$ cat config.mk
export PLATFORM = asap7
export DESIGN_NAME = tt_um_qsn_inv
export DESIGN_NICKNAME = d
export VERILOG_FILES = /design/src/rtl/qsn_pkg.sv /design/src/rtl/qsn_inv_fifo.sv /design/src/rtl/tt_um_qsn_inv.sv
export SDC_FILE = /design/constraint.sdc
export NUM_CORES = 1
export LEC_CHECK = 0
export ABC_AREA = 1
export ABC_CLOCK_PERIOD_IN_PS = 360
export BUFFER_PORTS_ARGS = -buffer_cell BUFx2_ASAP7_75t_R
export CORE_MARGIN = 2
export CORE_UTILIZATION = 50
export CORNER = TC
export CTS_CLUSTER_SIZE = 10
export DETAILED_ROUTE_END_ITERATION = 12
export GPL_TIMING_DRIVEN = 0
export HOLD_SLACK_MARGIN = 10.0
export PLACE_DENSITY_LB_ADDON = 0.25
export SLEW_MARGIN = 30
export SYNTH_ARGS = -nofsm -noshare
export SYNTH_HDL_FRONTEND = slang
export SYNTH_SLANG_ARGS = --single-unit
$ cat constraint.sdc
# times in ps, capacitances in fF
create_clock -name clk -period 360 [get_ports clk]
set_clock_uncertainty 5 [all_clocks]
set_input_delay 36 -clock clk [delete_from_list [all_inputs] [get_ports clk]]
set_output_delay 36 -clock clk [all_outputs]
set_load 2 [all_outputs]
$ cat src/rtl/qsn_pkg.sv
// Shared constants, types and rotation helper for the forward and inverse QSN.
package qsn_pkg;

    localparam int LiftingFactor = 4;
    localparam int ShiftWidth    = $clog2(LiftingFactor);
    localparam int Depth         = 4;

    typedef logic [LiftingFactor-1:0] word_t;
    typedef logic [ShiftWidth-1:0]    shift_t;

    typedef enum logic {
        ROT_FWD = 1'b0,
        ROT_INV = 1'b1
    } rot_dir_e;

    // Forward: O[i] = I[(i+s) mod Z]; inverse: O[i] = I[(i-s) mod Z].
    // The index wraps through shift_t, which is exact because Z is a power of two.
    function automatic word_t rotate(input word_t w, input shift_t s, input rot_dir_e dir);
        word_t  r;
        shift_t idx;
        r = '0;
        for (int i = 0; i < LiftingFactor; i++) begin
            idx  = (dir == ROT_FWD) ? shift_t'(i) + s : shift_t'(i) - s;
            r[i] = w[idx];
        end
        return r;
    endfunction

endpackage

$ cat src/rtl/qsn_inv_fifo.sv
// Depth x LiftingFactor first-word-fall-through FIFO with sticky overflow/underflow.
module qsn_inv_fifo
    import qsn_pkg::*;
(
    input  logic  clk,
    input  logic  rst_n,
    input  logic  push,
    input  word_t push_data,
    input  logic  pop,
    output word_t head,
    output logic  full,
    output logic  empty,
    output logic  overflow,
    output logic  underflow,
    output logic  push_accept,
    output logic  pop_accept
);

    localparam int PtrWidth = $clog2(Depth);
    localparam int CntWidth = PtrWidth + 1;

    typedef logic [PtrWidth-1:0] ptr_t;
    typedef logic [CntWidth-1:0] cnt_t;

    localparam cnt_t DepthCnt = cnt_t'(Depth);

    word_t mem_q [Depth];
    word_t mem_d [Depth];
    ptr_t  wr_ptr_q, wr_ptr_d;
    ptr_t  rd_ptr_q, rd_ptr_d;
    cnt_t  count_q, count_d;
    logic  overflow_q, overflow_d;
    logic  underflow_q, underflow_d;

    assign full      = (count_q == DepthCnt);
    assign empty     = (count_q == '0);
    assign head      = mem_q[rd_ptr_q];
    assign overflow  = overflow_q;
    assign underflow = underflow_q;

    // A push into a full FIFO still lands when a pop frees the head slot in the same cycle.
    always_comb begin
        push_accept = push & (~full | pop);
        pop_accept  = pop & ~empty;
        mem_d       = mem_q;
        wr_ptr_d    = wr_ptr_q;
        rd_ptr_d    = rd_ptr_q;
        if (push_accept) begin
            mem_d[wr_ptr_q] = push_data;
            wr_ptr_d        = wr_ptr_q + ptr_t'(1);
        end
        if (pop_accept) begin
            rd_ptr_d = rd_ptr_q + ptr_t'(1);
        end
        count_d     = count_q + cnt_t'(push_accept) - cnt_t'(pop_accept);
        overflow_d  = overflow_q | (push & full & ~pop);
        underflow_d = underflow_q | (pop & empty);
    end

    always_ff @(posedge clk or negedge rst_n) begin
        if (!rst_n) begin
            for (int i = 0; i < Depth; i++) begin
                mem_q[i] <= '0;
            end
            wr_ptr_q    <= '0;
            rd_ptr_q    <= '0;
            count_q     <= '0;
            overflow_q  <= 1'b0;
            underflow_q <= 1'b0;
        end else begin
            mem_q       <= mem_d;
            wr_ptr_q    <= wr_ptr_d;
            rd_ptr_q    <= rd_ptr_d;
            count_q     <= count_d;
            overflow_q  <= overflow_d;
            underflow_q <= underflow_d;
        end
    end

endmodule

$ cat src/rtl/tt_um_qsn_inv.sv
// TinyTapeout top: strobe-driven inverse QSN feeding a FWFT result FIFO.
// Define QSN_INV_STATS_EN to expose accepted push/pop counters on uio_out.
module tt_um_qsn_inv
    import qsn_pkg::*;
(
    input  logic       clk,
    input  logic       rst_n,
    input  logic       ena,
    input  logic [7:0] ui_in,
    output logic [7:0] uo_out,
    input  logic [7:0] uio_in,
    output logic [7:0] uio_out,
    output logic [7:0] uio_oe
);

    // Strobes reset high so a pin held high through reset never looks like a rising edge.
    localparam logic [7:0] SyncResetVal = 8'hC0;

    logic [7:0] sync1_q, sync1_d;
    logic [7:0] sync2_q, sync2_d;
    logic [1:0] prev_q, prev_d;
    logic [7:0] uo_q, uo_d;

    word_t  rot_word;
    word_t  unrot_word;
    word_t  head;
    word_t  head_shown;
    shift_t shift;
    logic   push_evt, pop_evt;
    logic   full, empty, overflow, underflow;
    logic   push_accept, pop_accept;
    logic   unused_ok;

    always_comb begin
        sync1_d    = ui_in;
        sync2_d    = sync1_q;
        prev_d     = sync2_q[7:6];
        rot_word   = '0;
        for (int k = 0; k < LiftingFactor; k++) begin
            rot_word[k] = sync2_q[LiftingFactor-1-k];
        end
        shift      = {sync2_q[4], sync2_q[5]};
        push_evt   = sync2_q[6] & ~prev_q[0];
        pop_evt    = sync2_q[7] & ~prev_q[1];
        unrot_word = rotate(rot_word, shift, ROT_INV);
    end

    qsn_inv_fifo u_fifo (
        .clk         (clk),
        .rst_n       (rst_n),
        .push        (push_evt),
        .push_data   (unrot_word),
        .pop         (pop_evt),
        .head        (head),
        .full        (full),
        .empty       (empty),
        .overflow    (overflow),
        .underflow   (underflow),
        .push_accept (push_accept),
        .pop_accept  (pop_accept)
    );

    // Head word appears on the pins bit-reversed and is blanked while the FIFO is empty.
    always_comb begin
        head_shown = empty ? word_t'(0) : head;
        uo_d       = {overflow, underflow, ~full, ~empty, 4'b0000};
        for (int k = 0; k < LiftingFactor; k++) begin
            uo_d[LiftingFactor-1-k] = head_shown[k];
        end
    end

    always_ff @(posedge clk or negedge rst_n) begin
        if (!rst_n) begin
            sync1_q <= SyncResetVal;
            sync2_q <= SyncResetVal;
            prev_q  <= 2'b11;
            uo_q    <= '0;
        end else begin
            sync1_q <= sync1_d;
            sync2_q <= sync2_d;
            prev_q  <= prev_d;
            uo_q    <= uo_d;
        end
    end

    assign uo_out = uo_q;

`ifdef QSN_INV_STATS_EN
    logic [3:0] push_cnt_q, push_cnt_d;
    logic [3:0] pop_cnt_q, pop_cnt_d;

    always_comb begin
        push_cnt_d = push_cnt_q + {3'b000, push_accept};
        pop_cnt_d  = pop_cnt_q + {3'b000, pop_accept};
    end

    always_ff @(posedge clk or negedge rst_n) begin
        if (!rst_n) begin
            push_cnt_q <= '0;
            pop_cnt_q  <= '0;
        end else begin
            push_cnt_q <= push_cnt_d;
            pop_cnt_q  <= pop_cnt_d;
        end
    end

    assign uio_out   = {push_cnt_q, pop_cnt_q};
    assign uio_oe    = 8'hFF;
    assign unused_ok = &{1'b0, ena, uio_in};
`else
    assign uio_out   = 8'h00;
    assign uio_oe    = 8'h00;
    assign unused_ok = &{1'b0, ena, uio_in, push_accept, pop_accept};
`endif

endmodule

## Word level (Yosys, flattened, before mapping)

Index checks and enable logic that the tools add are counted.

- Flip-flop bits (word level): 51
- Latch bits: 0
- Bits in writable memories: 0
- Bits in read-only memories: 0
- Input bits: 19
- Output and inout port bits: 24
- Logic and storage cells: 63
- Memories: 0

- Add/sub/neg operators: 8
- Multipliers: 0
- Div/mod/pow operators: 0
- $lt $le $gt $ge: 7
- Eq/ne operators: 1
- Shift-type cells: 0
- Mux-type cells: 15
- Bitwise operators: 17
- Reduce and logical (&&, ||, !) cells: 2

Operator list:

| operator | count |
|---|---|
| $bwmux W16 | 1 |
| $mux W4 | 4 |
| $lt A2 B3 Y1 const B | 4 |
| $bmux W1 S2 | 4 |
| $bmux W4 S2 | 1 |
| $demux W4 S2 | 1 |
| $and A1 B1 Y1 | 7 |
| $ge A3 B3 Y1 const B | 2 |
| $not A2 Y3 | 2 |
| $not A1 Y1 | 5 |
| $add A2 B1 Y2 const B | 2 |
| $mux W1 | 4 |
| $sub A1 B2 Y2 const A | 2 |
| $sub A2 B2 Y2 const A | 2 |
| $add A3 B1 Y3 | 1 |
| $eq A3 B3 Y1 const B | 1 |
| $logic_not A3 Y1 | 1 |
| $lt A3 B1 Y1 const B | 1 |
| $or A1 B1 Y1 | 3 |
| $sub A3 B1 Y3 | 1 |
| $logic_and A1 B1 Y1 | 1 |

## Depth between registers and ports, before layout

Gate-level depths: netlist (run 1).

- Depth in word-level cells: 6
- Gate-level depth with buffers: 10
- Depth with buffers taken out: 10

## Hierarchy

From an unflattened synthesis (run 1), not the netlist that was laid out.

- Cell total of the unflattened synthesis: 246
- Area, all modules: 36.508 um^2

Modules (own cells, without submodules):

| module | instances | cells an instance | area an instance (um^2) | seq. area each (um^2) |
|---|---|---|---|---|
| qsn_inv_fifo | 1 | 151 | 21.287 | 9.477 |
| tt_um_qsn_inv | 1 | 95 | 15.222 | 9.856 |

## Worst setup path after synthesis (run 1)

No wires, ideal clock.

- Path kind: register to register
- Start point: reg u_fifo.count_q[2]
- End point: reg u_fifo.count_q[2]
- Library setup time: 19.0 ps
- Arrival: 301.9 ps
- Required time: 336.0 ps
- Slack: 34.1 ps
- Stages on the path, launching flop included: 9
- Path buffers: 0
- Period minus slack after synthesis: 325.9 ps
- Cell sequence: DFFASRHQNx1 -> INVx3 -> NAND3x2 -> OAI21x1 -> NOR2x2 -> OA21x2 -> FAx1 -> XOR2x2 -> XOR2x2

- Longest elaborated chain between the ends: 6
- Elaborated cells between the ends (all ways): 9
- Those cells by class: add/sub (2); eq/ne (1); bitwise (5); reduce/logical (1)

RTL lines:

| item | line | text |
|---|---|---|
| start, declared | qsn_inv_fifo.sv:31 | `cnt_t count_q, count_d;` |
| start signal, assigned | qsn_inv_fifo.sv:74 | `count_q <= count_d;` |
| $eq A3 B3 Y1 | qsn_inv_fifo.sv:35 | `assign full = (count_q == DepthCnt);` |
| $not A1 Y1 | - |  |
| named net uo_d[5] | tt_um_qsn_inv.sv:22 | `logic [7:0] uo_q, uo_d;` |
| $or A1 B1 Y1 | qsn_inv_fifo.sv:43 | `push_accept = push & (~full \| pop);` |
| $and A1 B1 Y1 | qsn_inv_fifo.sv:43 |  |
| $add A3 B1 Y3 | qsn_inv_fifo.sv:55 | `count_d = count_q + cnt_t'(push_accept) - cnt_t'(pop_accept);` |
| $sub A3 B1 Y3 | qsn_inv_fifo.sv:55 |  |
| named net u_fifo.count_d[2] | qsn_inv_fifo.sv:31 |  |

The timed path passes the listed nets, and every way through them passes these cells.
A chain may end at the register's enable or synchronous reset.

## Worst setup path in the final report (run 1)

Same ends and word-level chain as after synthesis.

==> results of run 1 <==
==> where the power goes <==
group | switching, mW | internal, mW | total, mW
clock network | 0.0494 | 0.0312 | 0.0807
logic | 0.159 | 0.126 | 0.285
registers | 0.0319 | 0.232 | 0.264
total | 0.240 | 0.390 | 0.630
==> critical path: stages, from the launching register on <==
cell	delay, ps
DFFASRHQNx1_ASAP7_75t_R	96
INVx3_ASAP7_75t_R	20
NAND3x2_ASAP7_75t_R	15
OAI21x1_ASAP7_75t_R	54
NOR2x2_ASAP7_75t_R	24
OA21x2_ASAP7_75t_R	29
FAx1_ASAP7_75t_R	23
XOR2x2_ASAP7_75t_R	33
XOR2x2_ASAP7_75t_R	32
==> cell type report <==
cell class / count / area, um2
Multi-Input combinational cell: 109 / 11.8
Sequential cell: 51 / 19.3
Clock buffer: 8 / 0.714
Tap cell: 60 / 1.75
Timing Repair Buffer: 47 / 3.85
Inverter: 43 / 2.06
Tie cell: 67 / 2.93
Buffer: 20 / 1.60
Fill cell: 366 / 22.8
==> layer usage <==
metal / GRT usage, % / part of all wire [%] / vias up
M1: - / - / 845
M2: 9.04 / 33 / 1165
M3: 10.8 / 55 / 85
M4: 2.21 / 9.4 / 20
M5: 1.13 / 2.9 / 0
M6: 0 / 0 / 0
M7: 0 / 0 / -
==> logic make-up after synthesis <==
logic type      share of synthesized area, %
fa+ha+maj                              0.585
simple gates                            11.7
other cells                            0.251
compound gates                          18.8
buf+inv                                 10.5
xor+xnor                                2.76
flops                                   55.4
==> worst max-delay path by stage <==
| stage | from | endpoint | slack, ps | depth (start not counted) |
|---|---|---|---|---|
| 2_1_floorplan | u_fifo.count_q[2] | u_fifo.count_q[2] | 34 | 8 |
| 3_3_place_gp | u_fifo.count_q[2] | u_fifo.count_q[2] | 19 | 8 |
| 5_1_grt | u_fifo.count_q[2] | u_fifo.count_q[2] | 6 | 8 |
| 4_1_cts | u_fifo.count_q[1] | u_fifo.count_q[2] | 11 | 7 |
| 3_5_place_dp | u_fifo.count_q[2] | u_fifo.count_q[2] | 16 | 8 |
| 6_report | u_fifo.count_q[2] | u_fifo.count_q[2] | 17 | 8 |
==> what timing repair did <==
item                                   in CTS  in global routing
resized for setup                           0                  0
endpoints found under the hold margin      25                  0
setup buffers                               0                  1
hold buffers                               27                  0
setup endpoints to repair                   0                  1
==> sequential cells by signal (all words and copies together), names as in the netlist <==
signal	cells
u_fifo.mem_q	16
sync1_q	8
sync2_q	8
uo_out	8
u_fifo.count_q	3
prev_q	2
u_fifo.rd_ptr_q	2
u_fifo.wr_ptr_q	2
u_fifo.overflow	1
u_fifo.underflow	1
==> cell usage in the layout, fill, tap and decap left out <==
cell,synthesis,final
BUFx12_ASAP7_75t_R,0,1
TIEHIx1_ASAP7_75t_R,1,51
AOI21x1_ASAP7_75t_R,5,5
BUFx12f_ASAP7_75t_R,0,1
INVx4_ASAP7_75t_R,1,1
NAND3x1_ASAP7_75t_R,1,1
INVx1_ASAP7_75t_R,37,37
OA21x2_ASAP7_75t_R,1,1
DFFASRHQNx1_ASAP7_75t_R,51,51
XNOR2x2_ASAP7_75t_R,1,1
INVx3_ASAP7_75t_R,4,4
NAND2x1_ASAP7_75t_R,19,19
TIELOx1_ASAP7_75t_R,1,16
AND2x2_ASAP7_75t_R,4,4
AO21x1_ASAP7_75t_R,30,30
NOR2x2_ASAP7_75t_R,2,2
NAND2x2_ASAP7_75t_R,3,3
NOR2x1_ASAP7_75t_R,5,5
FAx1_ASAP7_75t_R,1,1
INVx2_ASAP7_75t_R,1,1
OAI21x1_ASAP7_75t_R,28,28
NAND3x2_ASAP7_75t_R,2,2
BUFx6f_ASAP7_75t_R,2,3
BUFx10_ASAP7_75t_R,0,1
OR3x1_ASAP7_75t_R,2,2
XOR2x2_ASAP7_75t_R,5,5
BUFx2_ASAP7_75t_R,18,69
==> results, run 1 <==
- At the worst endpoint, the required time is 402 ps.
- The clock tree from TritonCTS is done.
- The cell type with the highest aggregate area in the netlist is DFFASRHQNx1_ASAP7_75t_R.
- The HPWL after detailed placement is 431 um.
- The synthesized netlist cell count is 225.
- The hold violation count in the final report is 0.
- The most common cell in the synthesized netlist is DFFASRHQNx1_ASAP7_75t_R.
- The die outline height is 12.4 um.
- The library cell used as clock root buffer is BUFx2_ASAP7_75t_R.
- Max-cap violations in this run came to 0.
- The total power consumption of the routed design is 0.630 mW.
- During I/O placement, the number of pins put on the boundary was 43.
- The number of max-slew violations in the final report is 0.
- Global routing finished with a remaining overflow of 0.
- Based on the critical path, the design can be clocked at up to 2910 MHz.
- The final setup violation count is 0.
- The number of warnings issued by yosys is 1.
- By area the synthesized netlist is led by DFFASRHQNx1_ASAP7_75t_R (55%), OAI21x1_ASAP7_75t_R (9.4%), AO21x1_ASAP7_75t_R (7.5%), NAND2x1_ASAP7_75t_R (4.8%), INVx1_ASAP7_75t_R (4.6%).
- The number of distinct library cells after synthesis is 24.
- Clock-pin slew was measured on the worst setup and hold paths at 44 ps.
- The fraction of registers with async set/reset is 100%.
- Ranked by instance count, the synthesized netlist is headed by DFFASRHQNx1_ASAP7_75t_R (51), INVx1_ASAP7_75t_R (37), AO21x1_ASAP7_75t_R (30).
- CTS built an H-tree with a depth of 2.
- The floorplan die area is 153 um2.
- The M3 wirelength from detailed routing is 302 um.
- At the end of the flow the core is filled with cells to 65.9%.
- The number of global-route vias before repair is 2,135.
- The worst hold-check slack is 12.1 ps.
- The relative slew slack is 66.8%.
- At the end of routability-driven placement, the weighted congestion stood at 0.547.
- Port buffering added 17 buffers.
- Clock latency on the worst-skew pair, taken at its later pin, is 57 ps.
- The most used flip-flop cell after synthesis is DFFASRHQNx1_ASAP7_75t_R.
- The detailed-routed wire length on M4 is 52 um.
- The post-route minimum period is 343 ps.
- The number of DRC violations after detailed-routing iteration 0 is 45.
- The area growth from synthesis to layout is 26.2%.
- The wire length on M2 is 181 um.
- The placeable core region is 66.9 um2.
- A synthesized cell averages 0.155 um2.
- The final critical-path share of the clock period is 95.4%.
- The global-route total usage across every layer is 4.81%.
- The first global-routing pass estimated 965 um of wire.
- The maximum number of pins on one net before global-route repair is 20.
- The floorplan row count is 30.
- For the worst setup path, the data arrival time is 386 ps.
- The die is 12.4 um wide.
- The cell area that synthesis handed to floorplanning was 34.9 um2.
- The worst-case vdd ir drop is 0.00321 V.
- The kind of launch point of the worst setup path is a register.
- The finished layout cell area is 44.1 um2.
- The startpoint of the worst register-to-register path is u_fifo.count_q[2].
- Setup repair after global routing left no endpoint under its margin.
- The end of the worst register-to-register path is u_fifo.count_q[2].
- The via count is 2,115.
- Of all nets on the critical path, the largest fanout is 9.
- The slew at the pin closest to its max-slew limit is 106 ps.
- The worst hold-check path type is in2async.
- The depth of the worst register-to-register path is 8.
- Dividing total power by cell area gives a power density of 14,300 nW/um2.
- The final antenna-violating net count is 0.
- After layout, the worst setup slack is 16.6 ps.
- The setup path with the least slack is of type reg2reg.
- The flow ran to the end, and the final reports show no timing, DRC or antenna violations.
- The per-cell routed wire length is 1.37 um.
- Excluding fillers, the count of instances in the completed layout stands at 405.
- The longest clock path from root to sink contains 2 buffers.
- CTS saw 51 sinks.
- For this run, design rule violations remaining after detail routing come to 0.
- Synthesis inferred 51 register bits.
- The number of cells in the design after placement is 369.
- The part of the Yosys area used for sequential elements is 55.4%.
- Summed over all cells, the static leakage comes to 26.8 nW.
- The total cell area at the placement stage is 41.2 um2.
- The number of antenna diodes in the final layout is 0.
- Summed over all layers, the routed wires come to 553 um.
- The area fraction of the dominant cell type after synthesis is 55.4%.
- Of the cells placed in the final design, the portion with a size suffix greater than 1 is 28.7%.
- The worst setup slack for register-to-register paths is 17 ps.
- The critical path capture point type is a register.
- Prior to clock tree synthesis, the placed netlist has a worst setup slack of 16.2 ps.
- The first detailed-routing pass took 3 iterations.
- The net total in the final layout is 364.
- Using the TritonRoute via totals, the vias-per-cell ratio works out to 5.22.
- The effective utilization at floorplan is 52.2%.
- The number of buffers created by CTS is 5.
- In the final timing run, aggregate negative setup slack is 0 ps.
Note: power is estimated with default switching activity, not from simulation.
==> run 2, diff against run 1 <==
==> constraint.sdc (replaced) <==
# times in ps, capacitances in fF
create_clock -name clk -period 360 [get_ports clk]
set_clock_uncertainty 5 [all_clocks]
set_input_delay 54 -clock clk [delete_from_list [all_inputs] [get_ports clk]]
set_output_delay 54 -clock clk [all_outputs]
set_load 2 [all_outputs]
==> results, run 2 (same netlist as run 1, synthesis figures left out) <==
- The first-pass GRT wire length was 941 um (-2.5%).
- The global-route total usage across every layer is 4.70% (-0.11 points).
- Setup repair after global routing left no endpoint under its margin.
- The critical path arrival is 385 ps (about the same).
- The global route total overflow is 0 (unchanged).
- The sequential cell area came to 19.3 um2 (unchanged).
- The number of global-route vias before repair was 2,066 (-3.2%).
- The clock-pin slew of the registers on the worst-case setup and hold paths is 44 ps (about the same).
- The maximum number of buffers from clock root to sink came to 2 (unchanged).
- Compared with the post-synthesis result, the final layout area differs by 24.8%.
- STA classifies the critical path startpoint as a register.
- The leakage power was 26.4 nW (-1.8%).
- The total length of routed wires is 540 um (-2.4%).
- The number of input and output port buffers inserted is 17 (unchanged).
- The M3 wirelength from detailed routing came to 292 um (-3.3%).
- The largest fanout of any net on the critical path was 9 (unchanged).
- The placeable core region is 66.9 um2 (unchanged).
- The via count normalized by instance count is 5.21 (-0.31%).
- The effective utilization at floorplan is 52.2% (unchanged).
- The library cell used most frequently in the layout, excluding fill and tap cells, is BUFx2_ASAP7_75t_R.
- The total power per unit cell area came to 14,400 nW/um2 (+0.90%).
- The maximum number of pins on one net before global-route repair is 20 (unchanged).
- The clock tree from TritonCTS is done.
- The worst hold path begins at ui_in[2].
- The remaining design rule violation count was 0 (unchanged).
- The critical path capture point type is a register.
- The placement-stage worst setup slack came to 16.2 ps (unchanged).
- The post-route minimum period is 343 ps (-0.522 ps).
- The floorplan die area is 153 um2 (unchanged).
- The worst path required time is 403 ps (about the same).
- In this run the critical register-to-register path is captured at u_fifo.count_q[2].
- The number of DRC violations after detailed-routing iteration 0 came to 46 (+2.2%).
- The HPWL after detailed placement is 431 um (unchanged).
- Counting instances, the worst hold path has a depth of 3.
- The wire length on M2 is 180 um (-0.55%).
- The chip width is 12.4 um (unchanged).
- The detailed-routed wire length on M4 is 50 um (-3.8%).
- The per-cell routed wire length is 1.36 um (-0.63%).
- The clock latency reported for the late side of the worst-skew pair is 57 ps (about the same).
- The via count is 2,072 (-2.0%).
- The slack of the critical path is 17.2 ps (+0.522 ps).
- The top routing layer in use is M5.
- The final-layout setup total negative slack was 0 ps (unchanged).
- The highest attainable clock frequency is 2920 MHz (+0.15%).
- The area of the multi-input gates is 11.8 um2 (unchanged).
- The fraction of final layout cells with drive strength greater than 1 is 27.2% (-1.5 points).
- The net total in the final layout is 357 (-1.9%).
- The number of antenna repair diodes came to 0 (unchanged).
- The H-tree depth is 2 (unchanged).
- The routability congestion estimate from global placement is 0.547 (unchanged).
- The worst hold-check path type is in2reg.
- The final antenna-violating net count is 0 (unchanged).
- The critical path in this run is classified as reg2reg.
- For hold timing, the worst endpoint is sync1_q[2].
- The die outline height is 12.4 um (unchanged).
- The library cell used as clock root buffer is BUFx2_ASAP7_75t_R.
- Counting flops per register, the top entry is u_fifo.mem_q.
- The number of fillers in the final layout is 361 (-1.4%).
- The total power consumption of the routed design is 0.628 mW (-0.27%).
- The number of max-slew violations in the final report is 0 (unchanged).
- Leaving out fill and tap cells, the most frequent cells in the layout are BUFx2_ASAP7_75t_R (62), DFFASRHQNx1_ASAP7_75t_R (51), TIEHIx1_ASAP7_75t_R (51).
- The worst-case vdd ir drop is 0.00304 V (-5.2%).
- The slew at the pin closest to its max-slew limit is 106 ps (-0.687 ps).
- The startpoint identified for the worst register-to-register timing path is u_fifo.count_q[2].
- The worst setup slack for register-to-register paths is 17 ps (about the same).
- The number of top-level design ports is 43 (unchanged).
- The number of buffers created by CTS is 5 (unchanged).
- The number of flip-flops under the largest register name is 16 (unchanged).
- The count of max-cap constraint violations is 0 (unchanged).
- The final setup violation count was 0 (unchanged).
- The depth of the worst register-to-register path is 8 (unchanged).
- The total clock sinks was 51 (unchanged).
- The final standard cell utilization of the core is 65.1% (-0.76 points).
- The flow ran to the end, and the final reports show no timing, DRC or antenna violations.
- The hold violation count in the final report is 0 (unchanged).
- The iteration count of the initial detailed-routing pass is 3 (unchanged).
- The floorplan row count is 30 (unchanged).
- The relative slew slack is 67.0% (+0.21 points).
- The post-CTS resize count is 0 (unchanged).
- The final critical-path share of the clock period is 95.2% (-0.15 points).
==> run 2: final cells by class <==
cell class	count	area share, %
sequential	51	44.4
multi-input combinational	109	27.2
buffer	20	3.68
tie	67	6.73
timing repair buffer	40	7.66
tap	60	4.02
clock buffer	8	1.64
inverter	43	4.72
==> run 2: metal layers <==
layer,vias up,GRT usage (%)
M2,1140,8.95
M4,20,2.13
M1,831,-
M6,0,0
M5,0,1.13
M3,81,10.5
M7,-,0
==> run 2: power breakdown <==
part           internal (mW)  total (mW)  switching (mW)
logic                  0.125       0.283           0.158
clock network         0.0312      0.0806          0.0494
registers              0.232       0.264          0.0319
total                  0.389       0.628           0.239
==> run 2: worst max-delay path by stage <==
| stage | from | endpoint | slack (ps) | cells after the start |
|---|---|---|---|---|
| 3_3_place_gp | u_fifo.count_q[2] | u_fifo.count_q[2] | 19 | 8 |
| 3_5_place_dp | u_fifo.count_q[2] | u_fifo.count_q[2] | 16 | 8 |
| 4_1_cts | u_fifo.count_q[1] | u_fifo.count_q[2] | 11 | 7 |
| 5_1_grt | u_fifo.count_q[2] | u_fifo.count_q[2] | 6 | 8 |
| 2_1_floorplan | u_fifo.count_q[2] | u_fifo.count_q[2] | 34 | 8 |
| 6_report | u_fifo.count_q[2] | u_fifo.count_q[2] | 17 | 8 |
==> run 2: timing repair <==
item | CTS | global route
setup endpoints to repair | 0 | 1
hold endpoints to repair | 25 | 4
hold buffers | 19 | 1
setup buffers | 0 | 1
==> run 2: per-stage QoR <==
stage                     cells  hold WS, ps  cell area (um2)
after global routing        398         12.4             43.6
after detailed placement    369         42.6             41.2
after CTS                   396         10.1             43.3
after floorplan             290         22.3             37.8
after global placement      367         41.8             40.8
final                       398         18.6             43.6
==> run 2: worst max-delay path, stage by stage, from the launching register on <==
cell	delay, ps
DFFASRHQNx1_ASAP7_75t_R	97
INVx3_ASAP7_75t_R	20
NAND3x2_ASAP7_75t_R	14
OAI21x1_ASAP7_75t_R	53
NOR2x2_ASAP7_75t_R	24
OA21x2_ASAP7_75t_R	29
FAx1_ASAP7_75t_R	23
XOR2x2_ASAP7_75t_R	33
XOR2x2_ASAP7_75t_R	32
